===== src/rtl/pipeline_pkg.sv =====
// Shared pipeline definitions: default widths, zero-register behaviour,
// and the encoding of the operand-fetch output register occupancy.
package pipeline_pkg;

   localparam int DEFAULT_DATA_WIDTH = 16;
   localparam int DEFAULT_ADDR_WIDTH = 5;
   localparam bit DEFAULT_ZERO_REG   = 1'b1;

   // Register 0 is the hard-wired zero register when ZERO_REG is enabled
   localparam int REG_ZERO_ADDR = 0;

   // Width of the accepted-request counter exposed on the debug output
   localparam int COUNT_WIDTH = 4;

   // Occupancy of the one-entry output register
   typedef enum logic {
      ST_EMPTY = 1'b0,
      ST_FULL  = 1'b1
   } fetch_state_t;

endpackage


===== src/rtl/reg_file_2r1w.sv =====
// Two-read / one-write register file with asynchronous clear, an optional
// hard-wired zero register, and write-to-read bypass on both read ports.
module reg_file_2r1w
   import pipeline_pkg::*;
#(
   parameter int DATA_WIDTH = DEFAULT_DATA_WIDTH,
   parameter int ADDR_WIDTH = DEFAULT_ADDR_WIDTH,
   parameter bit ZERO_REG   = DEFAULT_ZERO_REG
) (
   input  logic                  i_CLK,
   input  logic                  i_RST,
   input  logic [ADDR_WIDTH-1:0] i_rdaddr_A,
   input  logic [ADDR_WIDTH-1:0] i_rdaddr_B,
   output logic [DATA_WIDTH-1:0] o_rddata_A,
   output logic [DATA_WIDTH-1:0] o_rddata_B,
   input  logic                  i_wr_en,
   input  logic [ADDR_WIDTH-1:0] i_wraddr,
   input  logic [DATA_WIDTH-1:0] i_wrdata
);

   localparam int DEPTH = 2 ** ADDR_WIDTH;
   localparam logic [ADDR_WIDTH-1:0] ZERO_ADDR = ADDR_WIDTH'(REG_ZERO_ADDR);

   logic [DATA_WIDTH-1:0] mem [DEPTH];
   logic                  wr_allowed;

   assign wr_allowed = i_wr_en && !(ZERO_REG && (i_wraddr == ZERO_ADDR));

   // Storage: cleared on reset, otherwise written by the writeback port
   always_ff @(posedge i_CLK or posedge i_RST) begin
      if (i_RST) begin
         for (int i = 0; i < DEPTH; i++) begin
            mem[i] <= '0;
         end
      end else if (wr_allowed) begin
         mem[i_wraddr] <= i_wrdata;
      end
   end

   // Port A read: zero register first, then same-cycle write bypass, then storage
   always_comb begin
      o_rddata_A = mem[i_rdaddr_A];
      if (ZERO_REG && (i_rdaddr_A == ZERO_ADDR)) begin
         o_rddata_A = '0;
      end else if (i_wr_en && (i_wraddr == i_rdaddr_A)) begin
         o_rddata_A = i_wrdata;
      end
   end

   // Port B read: identical priority to port A
   always_comb begin
      o_rddata_B = mem[i_rdaddr_B];
      if (ZERO_REG && (i_rdaddr_B == ZERO_ADDR)) begin
         o_rddata_B = '0;
      end else if (i_wr_en && (i_wraddr == i_rdaddr_B)) begin
         o_rddata_B = i_wrdata;
      end
   end

endmodule


===== src/rtl/operand_fetch.sv =====
// Operand fetch stage: accepts register address pairs, reads the register
// file, and holds the operands in a one-entry output register towards execute.
module operand_fetch
   import pipeline_pkg::*;
#(
   parameter int DATA_WIDTH = DEFAULT_DATA_WIDTH,
   parameter int ADDR_WIDTH = DEFAULT_ADDR_WIDTH,
   parameter bit ZERO_REG   = DEFAULT_ZERO_REG
) (
   input  logic                  i_CLK,
   input  logic                  i_RST,
   input  logic [ADDR_WIDTH-1:0] i_rdaddr_A,
   input  logic [ADDR_WIDTH-1:0] i_rdaddr_B,
   input  logic                  i_rd_valid,
   output logic                  o_rd_ready,
   input  logic                  i_wr_en,
   input  logic [ADDR_WIDTH-1:0] i_wraddr,
   input  logic [DATA_WIDTH-1:0] i_wrdata,
   output logic [DATA_WIDTH-1:0] o_opA,
   output logic [DATA_WIDTH-1:0] o_opB,
   output logic                  o_op_valid,
   input  logic                  i_op_ready,
   output logic [3:0]            o_count_HEX0
);

   fetch_state_t           state;
   fetch_state_t           next_state;
   logic [DATA_WIDTH-1:0]  rd_data_A;
   logic [DATA_WIDTH-1:0]  rd_data_B;
   logic [COUNT_WIDTH-1:0] accept_count;
   logic                   accept;

   reg_file_2r1w #(
      .DATA_WIDTH (DATA_WIDTH),
      .ADDR_WIDTH (ADDR_WIDTH),
      .ZERO_REG   (ZERO_REG)
   ) u_reg_file (
      .i_CLK      (i_CLK),
      .i_RST      (i_RST),
      .i_rdaddr_A (i_rdaddr_A),
      .i_rdaddr_B (i_rdaddr_B),
      .o_rddata_A (rd_data_A),
      .o_rddata_B (rd_data_B),
      .i_wr_en    (i_wr_en),
      .i_wraddr   (i_wraddr),
      .i_wrdata   (i_wrdata)
   );

   assign o_op_valid   = (state == ST_FULL);
   assign o_rd_ready   = !o_op_valid || i_op_ready;
   assign accept       = i_rd_valid && o_rd_ready;
   assign o_count_HEX0 = accept_count;

   // Output register occupancy
   always_ff @(posedge i_CLK or posedge i_RST) begin
      if (i_RST) begin
         state <= ST_EMPTY;
      end else begin
         state <= next_state;
      end
   end

   // Next occupancy: any accept fills; a consume with no accept drains
   always_comb begin
      next_state = state;
      case (state)
         ST_EMPTY: begin
            if (accept) begin
               next_state = ST_FULL;
            end
         end
         ST_FULL: begin
            if (accept) begin
               next_state = ST_FULL;
            end else if (i_op_ready) begin
               next_state = ST_EMPTY;
            end
         end
         default: next_state = ST_EMPTY;
      endcase
   end

   // Operands are snapshotted only on accept, so later writes cannot disturb held values
   always_ff @(posedge i_CLK or posedge i_RST) begin
      if (i_RST) begin
         o_opA <= '0;
         o_opB <= '0;
      end else if (accept) begin
         o_opA <= rd_data_A;
         o_opB <= rd_data_B;
      end
   end

   // Accepted-request counter, free-running modulo 16
   always_ff @(posedge i_CLK or posedge i_RST) begin
      if (i_RST) begin
         accept_count <= '0;
      end else if (accept) begin
         accept_count <= accept_count + 1'b1;
      end
   end

endmodule

===== config.mk =====
export PLATFORM = asap7
export DESIGN_NAME = operand_fetch
export DESIGN_NICKNAME = d
export VERILOG_FILES = /design/src/rtl/pipeline_pkg.sv /design/src/rtl/reg_file_2r1w.sv /design/src/rtl/operand_fetch.sv
export SDC_FILE = /design/constraint.sdc
export NUM_CORES = 1
export LEC_CHECK = 0
export ABC_CLOCK_PERIOD_IN_PS = 2120
export BUFFER_PORTS_ARGS = -buffer_cell BUFx2_ASAP7_75t_R
export CAP_MARGIN = 25
export CORE_MARGIN = 2
export CORE_UTILIZATION = 55
export CORNER = TC
export CTS_CLUSTER_SIZE = 30
export DETAILED_ROUTE_END_ITERATION = 10
export GPL_TIMING_DRIVEN = 0
export PLACE_DENSITY = 0.79
export RECOVER_POWER = 25
export SLEW_MARGIN = 20
export SYNTH_ARGS = -nofsm -noshare
export SYNTH_HDL_FRONTEND = slang
export SYNTH_SLANG_ARGS = --single-unit

===== constraint.sdc =====
# times in ps, capacitances in fF
create_clock -name i_CLK -period 2120 [get_ports i_CLK]
set_input_delay 424 -clock i_CLK [delete_from_list [all_inputs] [get_ports i_CLK]]
set_output_delay 424 -clock i_CLK [all_outputs]
set_load 3 [all_outputs]

==> results_dict.tcl, run 1 <==
set metrics [dict create \
    worst-path-max-fanout 4 \
    worst_ep_arrival_time_ps 510 \
    dominantRegCellSynth "DFFASRHQNx1_ASAP7_75t_R" \
    synth_fa_ha_area_share_pct 0 \
    power_leakage_nw 388 \
    p_int_w 0.000651 \
    p_seq_share_pct 41.7 \
    rsz0062_at_grt "false" \
    root_buffer "BUFx8_ASAP7_75t_R" \
    power.density_cell_area_nw_per_um2 1790 \
    grt_max_degree 48 \
    r2r_cells 8 \
    leading_area_contributor_after_synthesis "DFFASRHQNx1_ASAP7_75t_R" \
    finalSetupTns_ps 0 \
    fillerInstances 4872 \
    max_cap_violations 0 \
    crit_required_ps 1696 \
    nets 4473 \
    min_to "u_reg_file.mem[260]" \
    synthCells 3795 \
    fin_worst_skew_ps 18.3 \
    post-cts-setup-buffer-count 0 \
    synth.most_common_cell "NAND2x1_ASAP7_75t_R" \
    synthToLayoutAreaGrowth_pct 10.4 \
    drt_iter0_markers 1784 \
    routedLengthm2_mm 4.71 \
    place_area_um2 541 \
    drtPass1Iterations 5 \
    xor_and_xnor_fraction_of_the_mapped_netlist_area_pct 0.385 \
    synth_simple_gate_area_share_pct 17.9 \
    synth_comb_area_leader "compound AO/OA/AOI/OAI gates" \
    detailed_place_hpwl_mm 14.7 \
    place.gp.congestion 0.775 \
    die_width_um 34.2 \
    dr_wl_m4_mm 4.53 \
    post_synth.cell_area_avg_um2 0.132 \
    synth-seq-area-share_pct 40.4 \
    post_cts_resize_count 0 \
    maxSlewViolCount 0 \
    per_cell_via_count_in_the_routed_design 9.39 \
    antenna_violating_nets_post_route 0 \
    final_design_area_no_fill_um2 552 \
    clk_pin_slew_worst_paths_ps 18 \
    synth-seq-cells 533 \
    hold_viol_final 0 \
    total_power_w 0.000989 \
    largest_vdd_supply_drop_mv 0.913 \
    first_global_vias 36100 \
    clk_path_buf_depth 3 \
    number_of_clock_sinks_seen_by_cts 533 \
    worst-slew-pin-transition_ps 275 \
    grt_overflow 0 \
    cts_hold_repair.buffers 0 \
    power_switching_share_pct 34.2 \
    comb_power_share_pct 34.8 \
    die_area_um2 1170 \
    die_h_um 34.2 \
    synth_top_cell_area_share_pct 40.4 \
    max_freq_ghz 1.07 \
    power.clock.fraction_pct 23.5 \
    status "finished, final reports clean" \
    synth.top_cells.by_count "NAND2x1_ASAP7_75t_R, OA21x2_ASAP7_75t_R, DFFASRHQNx1_ASAP7_75t_R" \
    cp-end-kind "output pin" \
    min-delay-start "u_reg_file.mem[260]" \
    synth.distinct_cells 32 \
    detailroute.wirelength.m3_mm 8.52 \
    placed_cells_incl_taps 4683 \
    critPathLaunchType "input port" \
    worst-setup-path-type "input port to output pin" \
    timing.reg2reg.setup_slack_ps 1792 \
    layout-drive-gt1-share_pct 38.0 \
    first_pass_grt_wire_length_mm 26.0 \
    placeableCoreArea_um2 901 \
    initial_core_utilization_pct 55.5 \
    grt.total_usage_pct 19.3 \
    drt-wirelength-per-cell_um 4.14 \
    io-pin-count 74 \
    min_path_type "register to register" \
    finalWorstPathRequiredPeriod_ps 934 \
    ranking_of_synthesized_cells_by_area "DFFASRHQNx1_ASAP7_75t_R, OA21x2_ASAP7_75t_R, NAND2x1_ASAP7_75t_R" \
    cts_inserted_buffers 30 \
    final_min_period_over_clock_period_pct 44.1 \
    port_buffers 65 \
    core.rowCount 111 \
    via_count 44500 \
    cell_count_of_the_worst_hold_path 1 \
    final_cell_count_no_fill 4738 \
    power.switching_w 0.000338 \
    synth_async_sr_flop_share_pct 100 \
    htreeDepth 1 \
    synth.yosys.warnings 1 \
    insertedDiodeCount 0 \
    clkLatencyLatePin_ps 116 \
    worst_slew_margin_rel_pct 14.0 \
    cts_tree "built" \
    synth_compound_area_share_pct 32.3 \
    synth_cell_area_um2 500 \
    wl_mm 19.6 \
    r2r-end "o_opA[4]" \
    critical_path.reg2reg.startpoint "o_op_valid" \
    remaining_drc_errors 0 \
    finalSetupViolCount 0 \
]
layout by cell type, fill, tap and decap left out, drive strengths merged:
cell         n
OA22        12
OAI21       23
AND2        65
NAND2      672
AO222        2
AO21       322
AOI21       25
OR3         94
XNOR2        5
NOR2        75
AO32        16
TIEHI      533
OR4          7
OR2         63
AOI211      18
AO221       75
XOR2         7
AND3        31
DFFASRHQN  533
INV        343
CKINVDC      2
OR5         12
BUF        504
OA33         3
OA21       634
OA211      384
state kept, by name, summed over array words and instances (netlist names):
register,count
o_opB,16
o_count_HEX0,4
o_op_valid,1
u_reg_file.mem,496
o_opA,16
cells by family (layout without fill, tap and decap cells):
family                 Yosys count  count (layout)
other                            1             533
AO/OA/AOI/OAI                 1514            1514
buffers and inverters          716             849
XOR/XNOR                        12              12
AND/OR/NAND/NOR               1019            1019
flip-flops                     533             533
layout make-up:
class                           instances  area (µm²)  area share (%)
Buffer                                380        30.0            5.43
Clock buffer                           46        11.9            2.15
Clock inverter                          9        1.31           0.238
Inverter                              336        14.8            2.67
Multi-Input combinational cell       2545         253            45.9
Sequential cell                       533         202            36.6
Tap cell                              278        8.11            1.47
Tie cell                              533        23.3            4.22
Timing Repair Buffer                   78        7.52            1.36
power groups by stage:
stage,clock [W],combinational [W],sequential (W)
4_1_cts,0.000229,0.000335,0.000411
6_report,0.000233,0.000344,0.000413
5_1_grt,0.000237,0.000350,0.000415
2_1_floorplan,0,0.000277,0.000415
3_3_place_gp,0,0.000327,0.000430
3_5_place_dp,0,0.000334,0.000417
per-layer routing:
layer  up-vias  track usage, %  share of wire, %
M3        6044            35.8                43
M1       13700               -                 -
M6          38            2.50               1.9
M7           -           0.948              0.60
M2       23300            38.0                24
M4        1148            12.6                23
M5         214            7.41               6.8
worst max-delay path by stage:
stage	start	endpoint	slack [ps]	cells past startpoint
floorplan	i_RST	o_count_HEX0[0]	206	1
global placement	i_RST	u_reg_file.mem[41]	-288	2
detailed placement	i_op_ready	o_rd_ready	1185	4
CTS	i_op_ready	o_rd_ready	1185	4
global route	i_op_ready	o_rd_ready	1183	4
finish	i_op_ready	o_rd_ready	1186	4
stage by stage:
step           hold WS, ps  utilization, %  setup slack (ps)
6_report              66.9            61.3              1186
5_1_grt               68.2            61.3              1183
4_1_cts               66.6            61.5              1185
3_5_place_dp          67.1            60.0              1185
3_3_place_gp          66.3            59.5              -288
2_1_floorplan         63.6               -               206
critical path, cell delays in order:
cell               delay, ps
BUFx2_ASAP7_75t_R         15
OR2x2_ASAP7_75t_R         21
BUFx2_ASAP7_75t_R         23
BUFx2_ASAP7_75t_R         26
Note: power is estimated with default switching activity, not from simulation.
==> run 2: changes to the inputs <==
--- a/config.mk
+++ b/config.mk
@@ -5,7 +5,8 @@
 export SDC_FILE = /design/constraint.sdc
 export NUM_CORES = 1
 export LEC_CHECK = 0
-export ABC_CLOCK_PERIOD_IN_PS = 2120
+export ABC_AREA = 1
+export ABC_CLOCK_PERIOD_IN_PS = 860
 export BUFFER_PORTS_ARGS = -buffer_cell BUFx2_ASAP7_75t_R
 export CAP_MARGIN = 25
 export CORE_MARGIN = 2
==> constraint.sdc (replaced) <==
# times in ps, capacitances in fF
create_clock -name i_CLK -period 860 [get_ports i_CLK]
set_input_delay 172 -clock i_CLK [delete_from_list [all_inputs] [get_ports i_CLK]]
set_output_delay 172 -clock i_CLK [all_outputs]
set_load 3 [all_outputs]
==> results_dict.tcl, run 2 <==
set metrics [dict create \
    status "finished with violations" \
    violations "max-slew violations" \
    remaining_drc_errors 0 \
    final_common_cell "NOR2x1_ASAP7_75t_R" \
    ranking_of_synthesized_cells_by_area "DFFASRHQNx1_ASAP7_75t_R, NOR2x1_ASAP7_75t_R, NAND2x1_ASAP7_75t_R" \
    r2r_cells 8 \
    critPathMostFrequentCell "BUFx24_ASAP7_75t_R" \
    rsz0062_at_grt "false" \
    insertedDiodeCount 0 \
    layout-drive-gt1-share_pct 14.7 \
    cts_hold_repair.buffers 0 \
    clk_pin_slew_worst_paths_ps 17 \
    antenna_violating_nets_post_route 0 \
    maxSlewViolCount 162 \
    crit_chain "BUFx2 -> INVx11 -> BUFx2 -> BUFx24 -> BUFx24 -> BUFx24" \
    per_cell_via_count_in_the_routed_design 8.60 \
    worst_ep_arrival_time_ps 681 \
    critical_path.reg2reg.startpoint "o_op_valid" \
    post-cts-setup-buffer-count 0 \
    largest_vdd_supply_drop_mv 2.30 \
    synth_compound_area_share_pct 31.0 \
    max_cap_violations 0 \
    worst_slew_margin_rel_pct -46.1 \
    synth_fa_ha_area_share_pct 0 \
    fillerInstances 5387 \
    cp_slowest_stage_delay_ps 131 \
    io-pin-count 74 \
    detailed_place_hpwl_mm 14.8 \
    synth-seq-area-share_pct 36.6 \
    post-place-ws_ps 388 \
    drt-wirelength-per-cell_um 3.77 \
    synthToLayoutAreaGrowth_pct 9.13 \
    cts_tree "built" \
    worst-setup-path-type "input port to asynchronous set/reset pin" \
    finalSetupViolCount 0 \
    die_area_um2 1270 \
    fin_worst_skew_ps 12.8 \
    htreeDepth 1 \
    finalWorstPathRequiredPeriod_ps 553 \
    cts_inserted_buffers 30 \
    nets 4984 \
    cpMaxStageDelayCell "BUFx2_ASAP7_75t_R" \
    finalSetupTns_ps 0 \
    placeableCoreArea_um2 989 \
    synth.yosys.warnings 1 \
    synth.most_common_cell "NOR2x1_ASAP7_75t_R" \
    layout.cells.most_common_list "NOR2x1_ASAP7_75t_R, NAND2x1_ASAP7_75t_R, AO21x1_ASAP7_75t_R" \
    wl_mm 19.8 \
    hold_viol_final 0 \
    minimum_setup_slack_in_the_final_design_ps 307 \
    number_of_clock_sinks_seen_by_cts 533 \
    worstSetupStartpoint "i_RST" \
    first_global_vias 37900 \
    synth.distinct_cells 35 \
    synthCells 4322 \
    power_leakage_nw 406 \
    post_synth.cell_area_avg_um2 0.128 \
    synth_comb_area_leader "compound AO/OA/AOI/OAI gates" \
    drt_iter0_markers 1409 \
    synth.top_cells.by_count "NOR2x1_ASAP7_75t_R, NAND2x1_ASAP7_75t_R, AO21x1_ASAP7_75t_R" \
    core.rowCount 116 \
    layout.core_utilization_pct 60.8 \
    synth_async_sr_flop_share_pct 100 \
    worst-slew-pin-transition_ps 468 \
    dr_wl_m4_mm 4.06 \
    layout_top_registers "u_reg_file.mem (496), o_opA (16), o_opB (16)" \
    clkLatencyLatePin_ps 113 \
    min_path_type "register to register" \
    clk_path_buf_depth 3 \
    biggest_register "u_reg_file.mem" \
    synth_top_cell_area_share_pct 36.6 \
    xor_and_xnor_fraction_of_the_mapped_netlist_area_pct 0.410 \
    grt_max_degree 90 \
    routedLengthm2_mm 5.32 \
    final_min_period_over_clock_period_pct 64.3 \
    largest_register_ffs 496 \
    grt.total_usage_pct 18.0 \
    min-delay-start "o_opB[10]" \
    worst-path-max-fanout 80 \
    min_to "o_opB[10]" \
    drtPass1Iterations 4 \
    critPathLaunchType "input port" \
    cp-end-kind "asynchronous set/reset pin" \
    r2r-end "o_opB[15]" \
    die_width_um 35.7 \
    synth_simple_gate_area_share_pct 21.5 \
    post_cts_resize_count 0 \
    power.density_cell_area_nw_per_um2 3680 \
    first_pass_grt_wire_length_mm 26.7 \
    dominantRegCellSynth "DFFASRHQNx1_ASAP7_75t_R" \
    crit_required_ps 988 \
    synth_cell_area_um2 551 \
    grt_overflow 0 \
    via_count 45300 \
    timing.reg2reg.setup_slack_ps 544 \
    detailroute.wirelength.m3_mm 9.12 \
    synth-seq-cells 533 \
    timing.critical_path.max_delay_family "buffers and inverters" \
    place.gp.congestion 0.737 \
    hold_slack_ps 71.7 \
    max_freq_ghz 1.81 \
    port_buffers 56 \
    root_buffer "BUFx8_ASAP7_75t_R" \
    timing.critical_path.buf_inv 6 \
    initial_core_utilization_pct 55.7 \
    leading_area_contributor_after_synthesis "DFFASRHQNx1_ASAP7_75t_R" \
    cell_count_of_the_worst_hold_path 3 \
    die_h_um 35.7 \
    path_depth 6 \
]
-- run 2: cell count changes in the layout (fill, tap and decap cells not counted), sizes merged, moves of 30 or more --
cell,change
AND2,-63
AO21,+270
AO221,-75
AOI21,+340
BUF,-39
INV,+154
NAND2,-58
NOR2,+563
NOR3,+30
OA21,-434
OA211,-384
OAI21,+399
OR2,-63
OR3,-94
-- run 2: power breakdown --
part           switching, W  total [W]  internal, W
registers         0.0000913   0.000870     0.000779
logic              0.000501   0.000789     0.000287
clock network      0.000288   0.000559     0.000271
total              0.000881    0.00222      0.00134
-- run 2: through the flow --
stage / instances / area [µm²] / total power, W
floorplan: 4854 / 575 / 0.00151
global placement: 5201 / 587 / 0.00164
detailed placement: 5207 / 590 / 0.00165
CTS: 5263 / 603 / 0.00219
global route: 5263 / 602 / 0.00226
finish: 5263 / 602 / 0.00222
-- run 2: how the worst max path moves through the flow --
stage | to
final | u_reg_file.mem[83]
after global routing | u_reg_file.mem[104]
after CTS | o_rd_ready
after detailed placement | o_opA[6]
after global placement | u_reg_file.mem[104]
after floorplan | o_count_HEX0[0]
-- run 2: cell families after synthesis --
| logic type | Yosys count |
|---|---|
| AO/OA/AOI/OAI | 1619 |
| XOR/XNOR | 14 |
| buffers and inverters | 845 |
| flip-flops | 533 |
| other | 1 |
| AND/OR/NAND/NOR | 1310 |
-- run 2: cell type report --
type,instances,area (µm²),share of cell area [%]
Inverter,479,21.5,3.58
Timing Repair Buffer,62,5.98,0.993
Tie cell,533,23.3,3.87
Buffer,366,36.1,5.99
Tap cell,291,8.49,1.41
Clock inverter,19,1.94,0.322
Multi-Input combinational cell,2943,292,48.5
Clock buffer,37,10.5,1.75
Sequential cell,533,202,33.6
-- run 2: layer usage --
layer,part of all wire (%),track usage [%],vias to the layer above
M3,46,35.1,5355
M4,20,10.2,765
M2,27,36.7,24500
M7,0.29,0.442,-
M6,0.73,0.641,14
M1,-,-,14600
M5,5.8,6.32,97
-- run 2: worst min-delay path, stage by stage (launching register included) --
cell                     delay, ps
DFFASRHQNx1_ASAP7_75t_R         53
INVx1_ASAP7_75t_R               11
NAND2x1_ASAP7_75t_R             13
NAND2x1_ASAP7_75t_R              9
==> run 3: changes to the inputs <==
--- a/config.mk
+++ b/config.mk
@@ -6,7 +6,7 @@
 export NUM_CORES = 1
 export LEC_CHECK = 0
 export ABC_AREA = 1
-export ABC_CLOCK_PERIOD_IN_PS = 860
+export ABC_CLOCK_PERIOD_IN_PS = 510
 export BUFFER_PORTS_ARGS = -buffer_cell BUFx2_ASAP7_75t_R
 export CAP_MARGIN = 25
 export CORE_MARGIN = 2
==> constraint.sdc (replaced) <==
# times in ps, capacitances in fF
create_clock -name i_CLK -period 510 [get_ports i_CLK]
set_input_delay 102 -clock i_CLK [delete_from_list [all_inputs] [get_ports i_CLK]]
set_output_delay 102 -clock i_CLK [all_outputs]
set_load 3 [all_outputs]
==> results_dict.tcl, run 3 (same netlist as run 2, synthesis figures left out) <==
set metrics [dict create \
    dr_wl_m4_mm 4.13 \
    root_buffer "BUFx8_ASAP7_75t_R" \
    clk_path_buf_depth 3 \
    grt.total_usage_pct 18.1 \
    core.rowCount 116 \
    power.switching_w 0.00148 \
    cts_inserted_buffers 30 \
    worst_ep_arrival_time_ps 239 \
    power_switching_share_pct 39.5 \
    synthToLayoutAreaGrowth_pct 9.20 \
    place_area_um2 590 \
    grt_overflow 0 \
    layout.core_utilization_pct 60.9 \
    initial_core_utilization_pct 55.7 \
    io-pin-count 74 \
    fin_worst_skew_ps 13.5 \
    largest_register_ffs 496 \
    number_of_clock_sinks_seen_by_cts 533 \
    violations "max-slew violations" \
    layout_top_registers "u_reg_file.mem (496), o_opA (16), o_opB (16)" \
    rsz0062_at_grt "false" \
    layout-drive-gt1-share_pct 14.7 \
    port_buffers 56 \
    critPathLaunchType "register" \
    clk_pin_slew_worst_paths_ps 17 \
    insertedDiodeCount 0 \
    max_cap_violations 0 \
    remaining_drc_errors 0 \
    top_signal_layer_used "M7" \
    htreeDepth 1 \
    placed_cells_incl_taps 5207 \
    wl_mm 19.9 \
    antenna_violating_nets_post_route 0 \
    power_leakage_nw 406 \
    die_area_um2 1270 \
    crit_required_ps 408 \
    multi_input_area_um2 292 \
    power.clock.fraction_pct 25.3 \
    place.gp.congestion 0.724 \
    fillerInstances 5481 \
    final_min_period_over_clock_period_pct 66.9 \
    final_common_cell "NOR2x1_ASAP7_75t_R" \
    power.density_cell_area_nw_per_um2 6230 \
    placeableCoreArea_um2 989 \
    drt_iter0_markers 1047 \
    clkLatencyLatePin_ps 114 \
    die_width_um 35.7 \
    comb_power_share_pct 35.5 \
    finalWorstPathRequiredPeriod_ps 341 \
    total_power_w 0.00375 \
    drt-wirelength-per-cell_um 3.78 \
    post_cts_resize_count 0 \
    grt_max_degree 103 \
    routedLengthm2_mm 5.25 \
    first_pass_grt_wire_length_mm 26.8 \
    worst_slew_margin_rel_pct -72.6 \
    cts_hold_repair.buffers 0 \
    cts_tree "built" \
    max_freq_ghz 2.93 \
    maxSlewViolCount 183 \
    via_count 45200 \
    first_global_vias 37900 \
    biggest_register "u_reg_file.mem" \
    finalSetupViolCount 0 \
    detailroute.wirelength.m3_mm 8.95 \
    hold_slack_ps 12.2 \
    sequential_cell_area_um2 202 \
    die_h_um 35.7 \
    post-cts-setup-buffer-count 0 \
    worst-slew-pin-transition_ps 552 \
    worst-setup-path-type "register to output pin" \
    largest_vdd_supply_drop_mv 3.73 \
    p_seq_share_pct 39.2 \
    nets 4984 \
    per_cell_via_count_in_the_routed_design 8.59 \
    cp-end-kind "output pin" \
    layout.cells.most_common_list "NOR2x1_ASAP7_75t_R, NAND2x1_ASAP7_75t_R, AO21x1_ASAP7_75t_R" \
    final_design_area_no_fill_um2 602 \
    hold_viol_final 0 \
    final_cell_count_no_fill 5263 \
    worst-path-max-fanout 2 \
    detailed_place_hpwl_mm 14.8 \
    p_int_w 0.00227 \
    drtPass1Iterations 5 \
    status "finished with violations" \
    min_path_type "input port to register" \
]
## run 3: layout make-up
class / count / area share (%)
multi-input combinational: 2943 / 48.5
sequential: 533 / 33.6
buffer: 366 / 5.99
tie: 533 / 3.87
inverter: 479 / 3.58
clock buffer: 40 / 1.83
tap: 291 / 1.41
timing repair buffer: 62 / 0.993
clock inverter: 16 / 0.300
## run 3: worst paths after layout
path	depth (start not counted)	slack (ps)	startpoint	endpoint
max	3	169	o_op_valid	o_rd_ready
max reg2reg	8	192	o_op_valid	o_opA[1]
min reg2reg	3	72	o_opA[0]	o_opA[0]
max in group asynchronous	4	191	i_RST	u_reg_file.mem[179]
min in group asynchronous	3	33	i_RST	u_reg_file.mem[425]
min	3	12	i_rd_valid	o_op_valid
## run 3: per-stage QoR
step	setup TNS [ps]	setup WS, ps
6_report	0	169
5_1_grt	0	157
4_1_cts	0	163
3_5_place_dp	0	109
3_3_place_gp	-58114	-154
2_1_floorplan	0	45.6
## run 3: critical path, cell delays in order (launching register included)
cell	delay, ps
DFFASRHQNx1_ASAP7_75t_R	65
NOR2x1_ASAP7_75t_R	21
INVx1_ASAP7_75t_R	15
BUFx2_ASAP7_75t_R	26
## run 3: power by group through the flow
stage / logic [W] / clock network [W] / registers, W
finish: 0.00133 / 0.000950 / 0.00147
global route: 0.00136 / 0.000972 / 0.00148
CTS: 0.00130 / 0.000936 / 0.00146
detailed placement: 0.00130 / 0 / 0.00149
global placement: 0.00128 / 0 / 0.00149
floorplan: 0.00107 / 0 / 0.00147
## run 3: routing by layer
layer / GRT usage, % / up-vias
M2: 36.2 / 24300
M3: 34.5 / 5354
M5: 7.31 / 122
M1: - / 14600
M4: 11.0 / 852
M7: 0.297 / -
M6: 0.512 / 10
